Note: the PDK is modified. The flow below ran on ASAP7 with modified .lib files, in which the cells' delays, pin capacitances and power were randomly rescaled. The results are therefore not those of the original ASAP7. The other PDK files (.lef, .gds, wire RC) are unchanged.

`config.mk`:
```
export PLATFORM = asap7
export DESIGN_NAME = dcache_mem_stage
export DESIGN_NICKNAME = d
export VERILOG_FILES = /design/src/rtl/dcache_mem_stage.sv
export SDC_FILE = /design/constraint.sdc
export NUM_CORES = 2
export LEC_CHECK = 0
export BC_NLDM_LIB_FILES = /design/modified/asap7sc7p5t_AO_RVT_FF_nldm_211120.lib /design/modified/asap7sc7p5t_INVBUF_RVT_FF_nldm_220122.lib /design/modified/asap7sc7p5t_OA_RVT_FF_nldm_211120.lib /design/modified/asap7sc7p5t_SIMPLE_RVT_FF_nldm_211120.lib /design/modified/asap7sc7p5t_SEQ_RVT_FF_nldm_220123.lib
export BUFFER_PORTS_ARGS = -buffer_cell BUFx3_ASAP7_75t_R
export CORE_ASPECT_RATIO = 2
export CORE_MARGIN = 1
export CORE_UTILIZATION = 68
export CORNER = BC
export CTS_CLUSTER_SIZE = 8
export DETAILED_ROUTE_END_ITERATION = 12
export PLACE_DENSITY = 0.87
export SLEW_MARGIN = 20
export SYNTH_ARGS = -nofsm -noshare
export SYNTH_HDL_FRONTEND = slang
export SYNTH_SLANG_ARGS = --single-unit
```
`constraint.sdc`:
```
# times in ps, capacitances in fF
create_clock -name clock -period 1770 [get_ports clock]
set_input_delay 177 -clock clock [delete_from_list [all_inputs] [get_ports clock]]
set_output_delay 177 -clock clock [all_outputs]
set_load 0.5 [all_outputs]
```
`src/rtl/dcache_mem_stage.sv`:
```
// dcache_mem_stage
//   Direct-mapped, write-through, read-allocate data cache that sits in the
//   memory stage between the EX/MEM and MEM/WB registers. Loads that hit are
//   served combinationally. Load misses refill a whole line one word at a
//   time over a req/ack backing-memory port. Every store is forwarded to
//   backing memory, and a store that hits also updates the cached copy.
//   While the cache is busy it raises stall to freeze the front of the pipe.
//
// Ports
//   clock, rst        rising-edge clock, asynchronous active-low reset
//   memRead/memWrite  load / store request from EX/MEM (write wins if both)
//   word              1 = 32-bit access, 0 = byte access (sign-extended loads)
//   address           byte address; writeData store data (bytes use [7:0])
//   readData          load data to MEM/WB (holds when no load is presented)
//   stall             pipeline freeze request
//   mem_req/mem_we    backing request and direction (1 = write)
//   mem_addr          word-aligned backing address
//   mem_wdata/mem_be  backing write data and byte enables
//   mem_rdata/mem_ack backing read data, one-cycle acknowledge per word
//
// Optional feature (macro DCACHE_STATS_EN)
//   Adds saturating hit_count / miss_count outputs.

module dcache_mem_stage #(
  parameter int NUM_LINES  = 16,
  parameter int LINE_WORDS = 4
) (
  input  logic        clock,
  input  logic        rst,
  input  logic        memRead,
  input  logic        memWrite,
  input  logic        word,
  input  logic [31:0] address,
  input  logic [31:0] writeData,
  output logic [31:0] readData,
  output logic        stall,
  output logic        mem_req,
  output logic        mem_we,
  output logic [31:0] mem_addr,
  output logic [31:0] mem_wdata,
  output logic [3:0]  mem_be,
  input  logic [31:0] mem_rdata,
  input  logic        mem_ack
`ifdef DCACHE_STATS_EN
  ,
  output logic [31:0] hit_count,
  output logic [31:0] miss_count
`endif
);

  localparam int WB = $clog2(LINE_WORDS);
  localparam int IB = $clog2(NUM_LINES);
  localparam int TB = 32 - 2 - WB - IB;
  localparam int SB = IB + WB;

  typedef enum logic [1:0] {IDLE, REFILL, WTHRU} state_t;

  state_t               state;
  logic [WB-1:0]        beat;
  logic [WB-1:0]        beat_next;
  logic                 redo;
  logic [NUM_LINES-1:0] valid;
  logic [TB-1:0]        tags  [NUM_LINES];
  logic [31:0]          lines [NUM_LINES*LINE_WORDS];
  logic [31:0]          read_hold;

  logic [WB-1:0] acc_word;
  logic [IB-1:0] acc_index;
  logic [TB-1:0] acc_tag;
  logic [SB-1:0] acc_slot;
  logic [SB-1:0] fill_slot;
  logic          hit;
  logic          idle;
  logic          do_read;
  logic          read_hit;
  logic          start_refill;
  logic          start_write;
  logic          last_beat;
  logic [31:0]   cached;
  logic [31:0]   load_val;
  logic [31:0]   wr_data;
  logic [31:0]   merged;
  logic [7:0]    cached_byte;
  logic [3:0]    wr_be;

  assign acc_word  = address[2 +: WB];
  assign acc_index = address[2+WB +: IB];
  assign acc_tag   = address[31 -: TB];
  assign acc_slot  = {acc_index, acc_word};
  assign fill_slot = {acc_index, beat};
  assign beat_next = beat + WB'(1);
  assign last_beat = (beat == WB'(LINE_WORDS - 1));

  assign hit         = valid[acc_index] && (tags[acc_index] == acc_tag);
  assign cached      = lines[acc_slot];
  assign cached_byte = cached[{address[1:0], 3'b000} +: 8];
  assign load_val    = word ? cached : {{24{cached_byte[7]}}, cached_byte};

  // Byte stores replicate the byte on every lane so the enables alone select it.
  assign wr_be   = word ? 4'b1111 : (4'b0001 << address[1:0]);
  assign wr_data = word ? writeData : {4{writeData[7:0]}};

  // redo marks the IDLE cycle right after a refill or write-through finishes.
  // EX/MEM still holds the same instruction then, so a store seen with redo
  // set has already been sent and simply completes with stall low.
  assign idle         = (state == IDLE);
  assign do_read      = memRead && !memWrite;
  assign read_hit     = idle && do_read && hit;
  assign start_refill = idle && do_read && !hit;
  assign start_write  = idle && memWrite && !redo;

  assign stall    = rst && (!idle || start_refill || start_write);
  assign readData = read_hit ? load_val : read_hold;

  // Merge the store bytes into the currently cached word for a write hit.
  always_comb begin
    merged = cached;
    for (int b = 0; b < 4; b++) begin
      if (wr_be[b]) merged[8*b +: 8] = wr_data[8*b +: 8];
    end
  end

  // Line and tag storage. There is no reset here because the valid bits
  // alone decide whether this storage holds anything meaningful.
  always_ff @(posedge clock) begin
    if (state == REFILL && mem_ack) begin
      lines[fill_slot] <= mem_rdata;
      if (last_beat) tags[acc_index] <= acc_tag;
    end else if (start_write && hit) begin
      lines[acc_slot] <= merged;
    end
  end

  // Control FSM with registered backing-memory outputs. Request fields are
  // loaded when a transaction starts and stay stable until its ack. The
  // valid bit is set only on the final refill ack, so a reset mid-refill
  // leaves the line invalid.
  always_ff @(posedge clock or negedge rst) begin
    if (!rst) begin
      state     <= IDLE;
      beat      <= '0;
      redo      <= 1'b0;
      valid     <= '0;
      read_hold <= '0;
      mem_req   <= 1'b0;
      mem_we    <= 1'b0;
      mem_addr  <= '0;
      mem_wdata <= '0;
      mem_be    <= '0;
    end else begin
      case (state)
        IDLE: begin
          redo <= 1'b0;
          if (read_hit) read_hold <= load_val;
          if (start_write) begin
            state     <= WTHRU;
            mem_req   <= 1'b1;
            mem_we    <= 1'b1;
            mem_addr  <= {address[31:2], 2'b00};
            mem_wdata <= wr_data;
            mem_be    <= wr_be;
          end else if (start_refill) begin
            state    <= REFILL;
            beat     <= '0;
            mem_req  <= 1'b1;
            mem_we   <= 1'b0;
            mem_addr <= {address[31:2+WB], {WB{1'b0}}, 2'b00};
          end
        end
        REFILL: begin
          if (mem_ack) begin
            if (last_beat) begin
              state            <= IDLE;
              valid[acc_index] <= 1'b1;
              redo             <= 1'b1;
              mem_req          <= 1'b0;
              mem_addr         <= '0;
            end else begin
              beat     <= beat_next;
              mem_addr <= {address[31:2+WB], beat_next, 2'b00};
            end
          end
        end
        WTHRU: begin
          if (mem_ack) begin
            state     <= IDLE;
            redo      <= 1'b1;
            mem_req   <= 1'b0;
            mem_we    <= 1'b0;
            mem_addr  <= '0;
            mem_wdata <= '0;
            mem_be    <= '0;
          end
        end
        default: state <= IDLE;
      endcase
    end
  end

`ifdef DCACHE_STATS_EN
  // Hits are counted on first evaluation only; the re-evaluation after a
  // refill (redo set) is part of the miss already counted.
  always_ff @(posedge clock or negedge rst) begin
    if (!rst) begin
      hit_count  <= '0;
      miss_count <= '0;
    end else begin
      if (((read_hit && !redo) || (start_write && hit)) && (hit_count != 32'hFFFF_FFFF))
        hit_count <= hit_count + 32'd1;
      if ((start_refill || (start_write && !hit)) && (miss_count != 32'hFFFF_FFFF))
        miss_count <= miss_count + 32'd1;
    end
  end
`endif

endmodule

```
`asap7_excerpts/config.mk`:
```
# From asap7/config.mk (excerpt)
# The design's config.mk overrides what is set with ?=.
export DONT_USE_CELLS          = *x1p*_ASAP7* *xp*_ASAP7*
export DONT_USE_CELLS          += SDF* ICG*
export IO_PLACER_H             ?= M4
export IO_PLACER_V             ?= M5
export MIN_ROUTING_LAYER       ?= M2
export MIN_CLK_ROUTING_LAYER   ?= M4
export MAX_ROUTING_LAYER       ?= M7
```
`asap7_excerpts/tech.lef`:
```
# From asap7/lef/asap7_tech_1x_201209.lef (excerpt)
LAYER M2
  TYPE ROUTING ;
  DIRECTION HORIZONTAL ;
  WIDTH 0.018 ;
  PITCH 0.045 0.036 ;
END M2
LAYER M3
  TYPE ROUTING ;
  DIRECTION VERTICAL ;
  PITCH 0.036 ;
  WIDTH 0.018 ;
END M3
LAYER M4
  TYPE ROUTING ;
  DIRECTION HORIZONTAL ;
  PITCH 0.048 ;
  WIDTH 0.024 ;
END M4
LAYER M5
  TYPE ROUTING ;
  DIRECTION VERTICAL ;
  PITCH 0.048 ;
  WIDTH 0.024 ;
END M5
LAYER M6
  TYPE ROUTING ;
  DIRECTION HORIZONTAL ;
  PITCH 0.064 ;
  WIDTH 0.032 ;
END M6
LAYER M7
  TYPE ROUTING ;
  DIRECTION VERTICAL ;
  PITCH 0.064 ;
  WIDTH 0.032 ;
  TYPE ROUTING ;
  DIRECTION VERTICAL ;
END M7
# From asap7/lef/asap7sc7p5t_28_R_1x_220121a.lef (excerpt)
SITE asap7sc7p5t
  CLASS CORE ;
  SIZE 0.054 BY 0.270 ;
END asap7sc7p5t
```
`asap7_excerpts/setRC.tcl`:
```
# From asap7/setRC.tcl (excerpt)
# Resistance in kohm and capacitance in fF, per um of wire. Final timing uses extracted values instead.
set_layer_rc -layer M2 -resistance 4.62311E-02 -capacitance 1.84542E-01
set_layer_rc -layer M3 -resistance 3.63251E-02 -capacitance 1.53955E-01
set_layer_rc -layer M4 -resistance 2.03083E-02 -capacitance 1.89434E-01
set_layer_rc -layer M5 -resistance 1.93005E-02 -capacitance 1.71593E-01
set_layer_rc -layer M6 -resistance 1.18619E-02 -capacitance 1.76146E-01
set_layer_rc -layer M7 -resistance 1.25311E-02 -capacitance 1.47030E-01
set_wire_rc -signal -resistance 3.23151E-02 -capacitance 1.73323E-01
set_wire_rc -clock -resistance 5.13971E-02 -capacitance 1.44549E-01
```
`asap7_excerpts/modified/cells.lib`:
```
/* Modified .lib (not the original ASAP7 values) */
/* An excerpt, not the whole library; the values are the modified ones that the flow read. Cells:
   for some kinds of gate, the type with the most instances after synthesis. It also covers part of
   the worst setup path after synthesis. Some of that path's arcs have their delay table, with only
   the index points near the path's slews and loads. The other tables are samples, cut to their
   first index points. Units and nominal conditions, the same in each file, are given once.
   Everything else is left out. */
/* /design/modified/asap7sc7p5t_AO_RVT_FF_nldm_211120.lib (modified) */
library (asap7sc7p5t_AO_RVT_FF_nldm_211120) {
  delay_model : table_lookup;
  capacitive_load_unit (1,ff);
  leakage_power_unit : "1pW";
  time_unit : "1ps";
  voltage_unit : "1V";
  input_threshold_pct_fall : 50;
  input_threshold_pct_rise : 50;
  nom_voltage : 0.77;
  output_threshold_pct_fall : 50;
  output_threshold_pct_rise : 50;
  slew_lower_threshold_pct_fall : 10;
  slew_lower_threshold_pct_rise : 10;
  slew_upper_threshold_pct_fall : 90;
  slew_upper_threshold_pct_rise : 90;
  lu_table_template (delay_template_7x7_x1) {
    variable_1 : input_net_transition;
    variable_2 : total_output_net_capacitance;
  }
  cell (AO21x1_ASAP7_75t_R) {
    area : 0.08748;
    leakage_power () {
      value : 39.3672;
    }
    pin (Y) {
      direction : output;
      function : "(A1 * A2) + (B)";
      timing () {
        related_pin : "A2";
        timing_sense : positive_unate;
        timing_type : combinational;
        cell_fall (delay_template_7x7_x1) {
          index_1 ("10, 20");
          index_2 ("1.44, 2.88, 5.76");
          values ( \
            "16.2042, 19.7783, 26.3407", \
            "18.6993, 22.3039, 28.8683" \
          );
        }
      }
    }
    pin (A1) {
      direction : input;
      capacitance : 0.76881;
    }
    pin (A2) {
      direction : input;
      capacitance : 0.786375;
    }
    pin (B) {
      direction : input;
      capacitance : 0.786734;
    }
  }
}
/* /design/modified/asap7sc7p5t_INVBUF_RVT_FF_nldm_220122.lib (modified) */
library (asap7sc7p5t_INVBUF_RVT_FF_nldm_211120) {
  lu_table_template (delay_template_7x7_x1) {
    variable_1 : input_net_transition;
    variable_2 : total_output_net_capacitance;
  }
  cell (BUFx2_ASAP7_75t_R) {
    area : 0.0729;
    leakage_power () {
      value : 90.4577;
    }
    pin (Y) {
      direction : output;
      function : "A";
    }
    pin (A) {
      direction : input;
      capacitance : 0.577042;
    }
  }
  cell (BUFx6f_ASAP7_75t_R) {
    area : 0.1458;
    pin (Y) {
      direction : output;
      function : "A";
      timing () {
        related_pin : "A";
        timing_sense : positive_unate;
        timing_type : combinational;
        cell_fall (delay_template_7x7_x1) {
          index_1 ("5, 10, 20");
          index_2 ("5.76, 11.52");
          values ( \
            "20.0724, 24.2109", \
            "22.626, 26.795", \
            "27.3079, 31.4005" \
          );
        }
      }
    }
    pin (A) {
      direction : input;
      capacitance : 1.33316;
    }
  }
  cell (INVx1_ASAP7_75t_R) {
    area : 0.04374;
    leakage_power () {
      value : 19.5697;
    }
    pin (Y) {
      direction : output;
      function : "!A";
    }
    pin (A) {
      direction : input;
      capacitance : 0.977714;
    }
  }
  cell (INVx2_ASAP7_75t_R) {
    area : 0.05832;
    pin (Y) {
      direction : output;
      function : "!A";
      timing () {
        related_pin : "A";
        timing_sense : negative_unate;
        timing_type : combinational;
        cell_rise (delay_template_7x7_x1) {
          index_1 ("5, 10, 20, 40");
          index_2 ("5.76, 11.52");
          values ( \
            "9.63324, 16.4527", \
            "11.0974, 17.9675", \
            "14.255, 21.122", \
            "19.0441, 27.3091" \
          );
        }
      }
    }
    pin (A) {
      direction : input;
      capacitance : 1.88824;
    }
  }
}
/* /design/modified/asap7sc7p5t_OA_RVT_FF_nldm_211120.lib (modified) */
library (asap7sc7p5t_OA_RVT_FF_nldm_211120) {
  lu_table_template (delay_template_7x7_x1) {
    variable_1 : input_net_transition;
    variable_2 : total_output_net_capacitance;
  }
  power_lut_template (power_template_7x7_x1) {
    variable_1 : input_transition_time;
    variable_2 : total_output_net_capacitance;
  }
  cell (OA21x2_ASAP7_75t_R) {
    area : 0.10206;
    leakage_power () {
      value : 55.6447;
    }
    pin (Y) {
      direction : output;
      function : "(A1 * B) + (A2 * B)";
      timing () {
        related_pin : "A1";
        timing_sense : positive_unate;
        timing_type : combinational;
        cell_rise (delay_template_7x7_x1) {
          index_1 ("20, 40, 80");
          index_2 ("1.44, 2.88, 5.76");
          values ( \
            "29.7208, 33.4615, 39.9159", \
            "35.853, 39.6874, 46.2188", \
            "43.9923, 47.8786, 54.3534" \
          );
        }
      }
      internal_power () {
        related_pin : "B";
        when : "(!A1 * A2)";
        rise_power (power_template_7x7_x1) {
          index_1 ("5, 10");
          index_2 ("1.44, 2.88");
          values ( \
            "0.245421, 0.256779", \
            "0.238752, 0.249356" \
          );
        }
      }
    }
    pin (A1) {
      direction : input;
      capacitance : 0.649275;
    }
    pin (A2) {
      direction : input;
      capacitance : 0.680915;
    }
    pin (B) {
      direction : input;
      capacitance : 0.668137;
    }
  }
}
/* /design/modified/asap7sc7p5t_SIMPLE_RVT_FF_nldm_211120.lib (modified) */
library (asap7sc7p5t_SIMPLE_RVT_FF_nldm_250407) {
  lu_table_template (delay_template_7x7) {
    variable_1 : input_net_transition;
    variable_2 : total_output_net_capacitance;
  }
  power_lut_template (power_template_7x7) {
    variable_1 : input_transition_time;
    variable_2 : total_output_net_capacitance;
  }
  cell (AND2x2_ASAP7_75t_R) {
    area : 0.08748;
    cell_leakage_power : 45.6947;
    leakage_power () {
      value : 45.6947;
    }
    pin (Y) {
      direction : output;
      function : "(A * B)";
    }
    pin (A) {
      direction : input;
      capacitance : 0.814359;
    }
    pin (B) {
      direction : input;
      capacitance : 0.830896;
    }
  }
  cell (AND3x1_ASAP7_75t_R) {
    area : 0.08748;
    pin (Y) {
      direction : output;
      function : "(A * B * C)";
      timing () {
        related_pin : "C";
        timing_sense : positive_unate;
        timing_type : combinational;
        cell_rise (delay_template_7x7) {
          index_1 ("10, 20");
          index_2 ("0.72, 1.44, 2.88");
          values ( \
            "20.8307, 23.873, 29.0849", \
            "22.233, 25.2856, 30.5115" \
          );
        }
      }
    }
    pin (A) {
      direction : input;
      capacitance : 0.940784;
    }
    pin (B) {
      direction : input;
      capacitance : 0.881924;
    }
    pin (C) {
      direction : input;
      capacitance : 0.9294;
    }
  }
  cell (MAJx2_ASAP7_75t_R) {
    area : 0.13122;
    cell_leakage_power : 109.878;
    leakage_power () {
      value : 109.878;
    }
    pin (Y) {
      direction : output;
      function : "(A * B) + (A * C) + (B * C)";
      timing () {
        related_pin : "A";
        timing_sense : positive_unate;
        timing_type : combinational;
        cell_rise (delay_template_7x7) {
          index_1 ("5, 10, 20");
          index_2 ("1.44, 2.88");
          values ( \
            "28.3004, 32.6789", \
            "30.76, 35.1317", \
            "35.6255, 39.9842" \
          );
        }
      }
    }
    pin (A) {
      direction : input;
      capacitance : 0.983533;
    }
    pin (B) {
      direction : input;
      capacitance : 1.86354;
    }
    pin (C) {
      direction : input;
      capacitance : 1.60482;
    }
  }
  cell (NAND2x1_ASAP7_75t_R) {
    area : 0.08748;
    cell_leakage_power : 35.7812;
    leakage_power () {
      value : 35.7812;
    }
    pin (Y) {
      direction : output;
      function : "(!A) + (!B)";
      timing () {
        related_pin : "B";
        timing_sense : negative_unate;
        timing_type : combinational;
        cell_rise (delay_template_7x7) {
          index_1 ("5, 10, 20, 40");
          index_2 ("1.44, 2.88");
          values ( \
            "11.8863, 17.5564", \
            "14.1804, 19.863", \
            "18.3612, 24.6887", \
            "24.2957, 32.6024" \
          );
        }
      }
      internal_power () {
        related_pin : "B";
        rise_power (power_template_7x7) {
          index_1 ("5, 10, 20");
          index_2 ("0.72, 1.44");
          values ( \
            "0.378128, 0.413417", \
            "0.344875, 0.375492", \
            "0.333119, 0.351435" \
          );
        }
      }
    }
    pin (A) {
      direction : input;
      capacitance : 1.64005;
    }
    pin (B) {
      direction : input;
      capacitance : 1.64244;
    }
  }
  cell (NOR2x1_ASAP7_75t_R) {
    area : 0.08748;
    cell_leakage_power : 37.6158;
    leakage_power () {
      value : 37.6158;
    }
    pin (Y) {
      direction : output;
      function : "(!A * !B)";
      timing () {
        related_pin : "A";
        timing_sense : negative_unate;
        timing_type : combinational;
        cell_rise (delay_template_7x7) {
          index_1 ("5, 10");
          index_2 ("0.72, 1.44, 2.88");
          values ( \
            "8.44325, 10.794, 15.3917", \
            "9.95984, 12.3856, 17.0063" \
          );
        }
      }
    }
    pin (A) {
      direction : input;
      capacitance : 1.65595;
    }
    pin (B) {
      direction : input;
      capacitance : 1.67837;
    }
  }
  cell (OR3x1_ASAP7_75t_R) {
    area : 0.08748;
    cell_leakage_power : 42.956;
    leakage_power () {
      value : 42.956;
    }
    pin (Y) {
      direction : output;
      function : "(A) + (B) + (C)";
      timing () {
        related_pin : "A";
        timing_sense : positive_unate;
        timing_type : combinational;
        cell_rise (delay_template_7x7) {
          index_1 ("5, 10, 20");
          index_2 ("0.72, 1.44, 2.88");
          values ( \
            "14.2793, 17.2545, 22.8311", \
            "16.2908, 19.2698, 24.8571", \
            "19.0384, 22.0603, 27.7241" \
          );
        }
      }
    }
    pin (A) {
      direction : input;
      capacitance : 0.751749;
    }
    pin (B) {
      direction : input;
      capacitance : 0.705165;
    }
    pin (C) {
      direction : input;
      capacitance : 0.743208;
    }
  }
  cell (TIEHIx1_ASAP7_75t_R) {
    area : 0.04374;
    cell_leakage_power : 0.778361;
    leakage_power () {
      value : 0.778361;
    }
    pin (H) {
      direction : output;
      function : "1";
    }
  }
  cell (XNOR2x2_ASAP7_75t_R) {
    area : 0.16038;
    cell_leakage_power : 126.579;
    leakage_power () {
      value : 126.579;
    }
    pin (Y) {
      direction : output;
      function : "(A * B) + (!A * !B)";
      timing () {
        related_pin : "A";
        timing_sense : non_unate;
        timing_type : combinational;
        cell_rise (delay_template_7x7) {
          index_1 ("5, 10, 20");
          index_2 ("1.44, 2.88");
          values ( \
            "30.0662, 33.3539", \
            "31.7415, 35.0371", \
            "34.6737, 37.9651" \
          );
        }
      }
    }
    pin (A) {
      direction : input;
      capacitance : 1.48267;
    }
    pin (B) {
      direction : input;
      capacitance : 1.38965;
    }
  }
}
/* /design/modified/asap7sc7p5t_SEQ_RVT_FF_nldm_220123.lib (modified) */
library (asap7sc7p5t_SEQ_RVT_FF_nldm_220123) {
  lu_table_template (delay_template_7x7) {
    variable_1 : input_net_transition;
    variable_2 : total_output_net_capacitance;
  }
  power_lut_template (passive_power_template_7x1) {
    variable_1 : input_transition_time;
  }
  cell (DFFHQNx1_ASAP7_75t_R) {
    area : 0.2916;
    leakage_power () {
      value : 72.335;
    }
    pin (QN) {
      direction : output;
      function : "IQN";
      timing () {
        related_pin : "CLK";
        timing_sense : non_unate;
        timing_type : rising_edge;
        cell_rise (delay_template_7x7) {
          index_1 ("5, 10, 20");
          index_2 ("0.72, 1.44");
          values ( \
            "55.6956, 61.1922", \
            "58.2909, 63.7218", \
            "62.5213, 68.0212" \
          );
        }
      }
    }
    pin (CLK) {
      direction : input;
      capacitance : 0.725594;
      internal_power () {
        when : "(!D * !QN)";
        fall_power (passive_power_template_7x1) {
          index_1 ("5, 10, 20");
          values ( \
            "0.744537, 0.738527, 0.733178" \
          );
        }
      }
    }
    pin (D) {
      direction : input;
      capacitance : 0.863676;
    }
    ff (IQN,IQNN) {
      clocked_on : "CLK";
      next_state : "!D";
    }
  }
}
```
# results with the modified .lib
After elaboration in Yosys (flattened, before gate mapping)

Memories as Yosys holds them, arrays and structs flattened.
Index checks and enable logic that the tools add are counted.

Bits in registers: 123
Memory bits (writable): 2432
Output and inout bits: 103
Memories kept: 2

Memory list:

| memory | words | width | read ports | clocked after memory_dff | write ports | line | RTL |
|---|---|---|---|---|---|---|---|
| lines  | 64    | 32    | 1          | 0                        | 1           | 64   | `logic [31:0] lines [NUM_LINES*LINE_WORDS];` |
| tags   | 16    | 24    | 1          | 0                        | 1           | 63   | `logic [TB-1:0] tags [NUM_LINES];` |

$add $sub $neg: 1
Order comparisons: 2
Eq/ne operators: 12
Shifts and indexed selects: 2
Muxes and demuxes: 58
Bitwise logic cells: 1
Reductions and logical operators: 30

Operators with widths:

| operator                                                   | number |
|---|---|
| two-way mux 32 bit                                         | 10 |
| case mux 32 bit (3 select lines)                           | 1 |
| case mux 32 bit (2 select lines)                           | 1 |
| two-way mux 8 bit                                          | 4 |
| OR reduction 32 bit                                        | 1 |
| variable part select 32 x 6 -> 8 bit                       | 1 |
| equality test 24 bit                                       | 1 |
| two-way mux 1 bit                                          | 21 |
| two-way mux 2 bit                                          | 9 |
| OR 16 bit                                                  | 1 |
| two-way mux 4 bit                                          | 3 |
| AND reduction 4 bit                                        | 3 |
| logical AND 1 bit                                          | 11 |
| != test 2 bit, second input constant                       | 5 |
| AND reduction 5 bit                                        | 2 |
| AND reduction 3 bit                                        | 3 |
| case mux 4 bit (2 select lines)                            | 1 |
| two-way mux 6 bit                                          | 1 |
| case mux 1 bit (3 select lines)                            | 2 |
| case mux 2 bit (3 select lines)                            | 1 |
| less-than comparator 4 x 5 -> 1 bit, second input constant | 1 |
| binary-select mux 1 bit (select 4 bit)                     | 1 |
| demux 1 bit (select 4 bit)                                 | 1 |
| equality test 2 bit, second input constant                 | 2 |
| 13 further kinds                                           | 19 |

Depth between registers and ports, before layout

Depth after elaboration: 9
Mapped depth: 20
Gate-level depth less buffers: 11

Least setup slack after synthesis

No wires, ideal clock.

Path kind: input port to output port
Start point: input address[4]
End point: output readData[10]
Arrival: 701.3 ps
Path slack: 891.7 ps
Stages on the path: 18
Path buffers: 9
Cells stage by stage: BUFx6f BUFx6f INVx2 BUFx6f BUFx3 BUFx2 BUFx2 BUFx2 AND3x1 OA22x2 OA21x2 AND3x1 AOI21x1 AO21x1 NAND2x1 BUFx2 BUFx2 OA21x2

Cells in the longest elaborated chain, start to end: 5

Ends and longest elaborated chain:

| item                                                                         | line | RTL |
|---|---|---|
| start: declaration                                                           | 33   | `input logic [31:0] address,` |
| parallel branches: the longest is 4 deep, another holds memory (64 x 32 bit) | --   |  |
| two-way mux 32 bit *                                                         | --   |  |
| end: declaration                                                             | 35   | `output logic [31:0] readData,` |

Every way passes the cells marked *. The select of a mux whose other input is x is not followed.

Worst setup path after layout

Start point: input address[4]
End point: output readData[30]

Same word-level chain as after synthesis.

Use of the excerpt's cells after synthesis

Instances and area:

| cell                          | number | area (um^2) |
|---|---|---|
| NAND2x1                       | 3122   | 273.113 |
| DFFHQNx1                      | 2432   | 709.171 |
| OA21x2                        | 2262   | 230.860 |
| INVx1                         | 1112   | 48.639 |
| BUFx2                         | 1051   | 76.618 |
| AO21x1                        | 731    | 63.948 |
| OR3x1                         | 377    | 32.980 |
| NOR2x1                        | 357    | 31.230 |
| AND2x2                        | 218    | 19.071 |
| AND3x1                        | 183    | 16.009 |
| BUFx6f                        | 72     | 10.498 |
| XNOR2x2                       | 10     | 1.604 |
| INVx2                         | 2      | 0.117 |
| MAJx2                         | 1      | 0.131 |
| TIEHIx1                       | 1      | 0.044 |
| types not in the excerpt (34) | 2313   | 316.240 |
| total                         | 14244  | 1830.271 |

Cell delays on the worst setup path before layout

No wires, ideal clock.

Path kind: input port to output port
Arrival at the input port: 177.0 ps

Arc by arc:

| cell    | timing arc | edges        | input slew (ps) | output load (fF) | arc delay (ps) | output arrival (ps) |
|---|---|---|---|---|---|---|
| BUFx6f  | A -> Y     | fall -> fall | 0.0             | 6.92             | 18.3           | 195.3 |
| BUFx6f  | A -> Y     | fall -> fall | 14.0            | 11.04            | 28.3           | 223.6 |
| INVx2   | A -> Y     | fall -> rise | 19.5            | 7.76             | 16.5           | 240.1 |
| BUFx6f  | A -> Y     | rise -> rise | 23.7            | 14.17            | 33.0           | 273.1 |
| BUFx3   | A -> Y     | rise -> rise | 27.1            | 11.42            | 40.6           | 313.7 |
| BUFx2   | A -> Y     | rise -> rise | 39.3            | 7.07             | 43.7           | 357.4 |
| BUFx2   | A -> Y     | rise -> rise | 36.9            | 6.71             | 42.3           | 399.6 |
| BUFx2   | A -> Y     | rise -> rise | 35.3            | 7.71             | 43.8           | 443.5 |
| AND3x1  | A -> Y     | rise -> rise | 39.5            | 0.65             | 26.8           | 470.3 |
| OA22x2  | B2 -> Y    | rise -> rise | 10.9            | 0.67             | 23.9           | 494.1 |
| OA21x2  | B -> Y     | rise -> rise | 9.6             | 2.69             | 28.5           | 522.7 |
| AND3x1  | C -> Y     | rise -> rise | 18.3            | 1.54             | 25.4           | 548.1 |
| AOI21x1 | B -> Y     | rise -> fall | 17.0            | 0.79             | 7.5            | 555.5 |
| AO21x1  | A2 -> Y    | fall -> fall | 14.9            | 2.09             | 19.1           | 574.6 |
| NAND2x1 | B -> Y     | fall -> rise | 13.5            | 1.73             | 16.8           | 591.4 |
| BUFx2   | A -> Y     | rise -> rise | 24.0            | 6.36             | 37.8           | 629.3 |
| BUFx2   | A -> Y     | rise -> rise | 33.2            | 6.41             | 40.6           | 669.9 |
| OA21x2  | A1 -> Y    | rise -> rise | 33.8            | 0.50             | 31.5           | 701.3 |

Arrival: 701.3 ps
Required time: 1593.0 ps
Path slack: 891.7 ps

# results with the modified .lib
==> reports/results.ini <==
[power]
p_int_mw = 9.236
comb_power_share_pct = 22.7
p_seq_share_pct = 34.8
p_per_area_nw_per_um2 = 6318
p_sw_share_pct = 24.56
switching_power_mw = 3.007
p_leak_nw = 790.6
clkPwrFrac_pct = 42.5
max-vdd-ir-drop_uv = 3923

[floorplanning]
start_util_pct = 68.32
dieArea_um2 = 2916
dieWidth_um = 38.68
ioPinCount = 205
die_y_um = 75.37
core_area_um2 = 2679
placementRows = 271

[synthesis]
yosys-top-cells-area = DFFHQNx1 (39%), NAND2x1 (15%), OA21x2 (13%), OA211x2 (6.8%), BUFx2 (4.2%)
synth_area_um2 = 1830
synth.ff_latch_count = 2553
seq_area_frac_synth_pct = 41.25
synth_top_area_share_pct = 38.75
yosys_warnings = 1
synth_cell_types = 49
yosys.area.top_type = DFFHQNx1
ys.flop_type = DFFHQNx1
avgSynthCellArea_um2 = 0.1285
synthArstFlopShare_pct = 4.740
syn_inst = 14244

[detailed_routing]
vias_per_cell = 8.903
totalWireLength_um = 46380
drcViolationCount = 0
wire_per_inst_um = 3.197
vias = 129149
firstDrtPassIters = 6
ant_nets = 0
first_iter_violations = 3337

[cts]
clk_pin_slew_worst_paths_ps = 15
root_buffer = BUFx16f
clock_sinks = 2553
numCtsBuffers = 361
cts_tree = done
clockBufferDepth = 4
ctsResizeCount = 0
clkLatencyLatePin_ps = 169
htreeDepth = 5

[worst_setup_path]
crit_path_max_fanout = 102
reg2reg_slack_ps = 889
max_stage_delay_ps = 107
crit_path_cell_trace = BUFx12 > BUFx6f > INVx4 > BUFx6f > BUFx3 > OA211x2 > OR4x1 > OA211x2 > INVx1 > AO221x1 > AO21x1 > NAND2x1 > BUFx3 > OA21x2 > BUFx3
crit_required_ps = 1593
ff2ff_path_depth = 15
critPathKind = input port to output pin
r2r-end = lines[63][17]
arrival_ps = 1094
cp_common_cell = BUFx3
slowest_stage = BUFx3
crit_path_start_kind = input port
critPathCaptureType = output pin
rr_startpoint = tags[7][12]

[grt]
grt_max_degree = 103
grt_pass1_vias = 117279
grt_pass1_wl_um = 67290
gr-total-overflow = 0
track_usage_pct = 18.36

[run]
cap_violations = 0

[placement]
dp_cells = 14063
gp_congestion = 0.6554
dp_hpwl_um = 28880
io_buffers = 202

[sta]
max_freq_mhz = 787.0
setup_violations = 0
max_slew_margin_pct = 5.251
fin_crit_ps = 1271
setup_tns_ps = 0
finalMaxSlewViolations = 0
rsz0062_at_grt = false
finalHoldViolations = 0
period_share_pct = 71.78
max_slew.worst_pin.slew_ps = 303.2
fin_worst_skew_ps = 22.66

[cells_and_area]
drive_gt1_share_pct = 34.31
syn_to_final_growth_pct = 5.874
stdcell_count = 14506
final_nets = 13875
antenna_cells = 0
fillers = 11278

[min_path]
min_path_type = input port to asynchronous set/reset pin

[outcome]
status = finished, final reports clean

## kinds of logic after synthesis
family / share of synthesized area [%]
fa+ha+maj: 0.007169
compound gates: 26.39
flops: 41.25
other cells: 0.004780
xor+xnor: 0.1490
buf+inv: 9.997
simple gates: 22.20
## critical path, delay by kind of cell
family / cells / cell delay (ps)
AO/OA/AOI/OAI: 5 / 246
AND/OR/NAND/NOR: 2 / 59
buffers and inverters: 8 / 399
## flip-flops by register name, summed over array words and instances, names as in the netlist
signal	flops
beat	2
tags	384
valid	16
redo	1
lines	2048
mem_addr	30
read_hold	32
mem_req	1
state	2
mem_we	1
mem_be	4
mem_wdata	32
## Yosys cell counts (10+ instances only)
master / instances
OAI21x1: 162
DFFHQNx1: 2432
AND2x2: 218
OR5x1: 15
NAND2x1: 3122
OR4x1: 68
AO22x1: 14
AOI211x1: 49
OR2x2: 178
NOR2x1: 357
AO21x1: 731
AND4x1: 49
OA211x2: 1062
OA33x2: 16
AND5x1: 10
BUFx6f: 72
DFFASRHQNx1: 121
AO32x1: 52
BUFx2: 1051
BUFx3: 164
BUFx12f: 123
OA21x2: 2262
INVx1: 1112
AO221x1: 71
AND3x1: 183
AOI21x1: 87
XNOR2x2: 10
OR3x1: 377
## stage by stage
stage	power [mW]	instance area (um2)	setup slack (ps)	hold slack, ps	util, %
floorplan	6.774	1836	891.7	61.73	-
global placement	6.996	1765	550.6	62.84	65.88
detailed placement	7.054	1767	568.3	63.01	65.95
CTS	12.19	1930	565.0	1.395	72.06
global route	12.43	1938	503.8	18.50	72.34
finish	12.24	1938	499.4	28.48	72.34
## power by group through the flow
stage,Clock (mW),Combinational [mW],Sequential (mW)
floorplan,0,2.49,4.28
global placement,0,2.67,4.32
detailed placement,0,2.71,4.34
CTS,5.20,2.74,4.26
global route,5.28,2.85,4.29
finish,5.20,2.78,4.26
## per-layer routing
metal / wire (um) / global-route usage [%]
M3: 24800 / 42.07
M5: 2634 / 6.790
M7: 174 / 0.5201
M4: 6431 / 4.423
M2: 12240 / 34.96
M6: 104 / 0.2099
## final cells by class
type	instances	area (um2)	share of cell area [%]
tie	123	5.380	0.2776
sequential	2553	755.0	38.96
clock inverter	13	3.135	0.1618
multi-input combinational	9161	893.8	46.12
tap	678	19.77	1.020
timing repair buffer	459	51.22	2.643
inverter	1114	48.87	2.522
clock buffer	405	160.6	8.287
## worst max-delay path by stage
stage,start,to,slack [ps],cells after the start
6_report,address[4],readData[30],499,15
5_1_grt,address[4],readData[30],504,15
4_1_cts,address[7],readData[24],565,16
3_5_place_dp,address[7],readData[24],568,16
3_3_place_gp,address[7],lines[9][19],551,16
2_1_floorplan,address[4],readData[10],892,18
## cell usage in the layout, fill, tap and decap left out, types with 162 or more instances in the layout
| cell | count |
|---|---|
| NAND2x1 | 3115 |
| DFFHQNx1 | 2432 |
| OA21x2 | 2262 |
| INVx1 | 1110 |
| OA211x2 | 1062 |
| AO21x1 | 723 |
| OR3x1 | 374 |
| NOR2x1 | 355 |
| BUFx3 | 352 |
| BUFx24 | 337 |
| AND2x2 | 218 |
| OR2x2 | 178 |
| AND3x1 | 171 |
| OAI21x1 | 162 |
## timing repair
item	4_1_cts	5_1_grt
setup buffers	0	0
hold buffers	1	0
hold endpoints to repair	7	0
(Power assumes the default switching activity.)
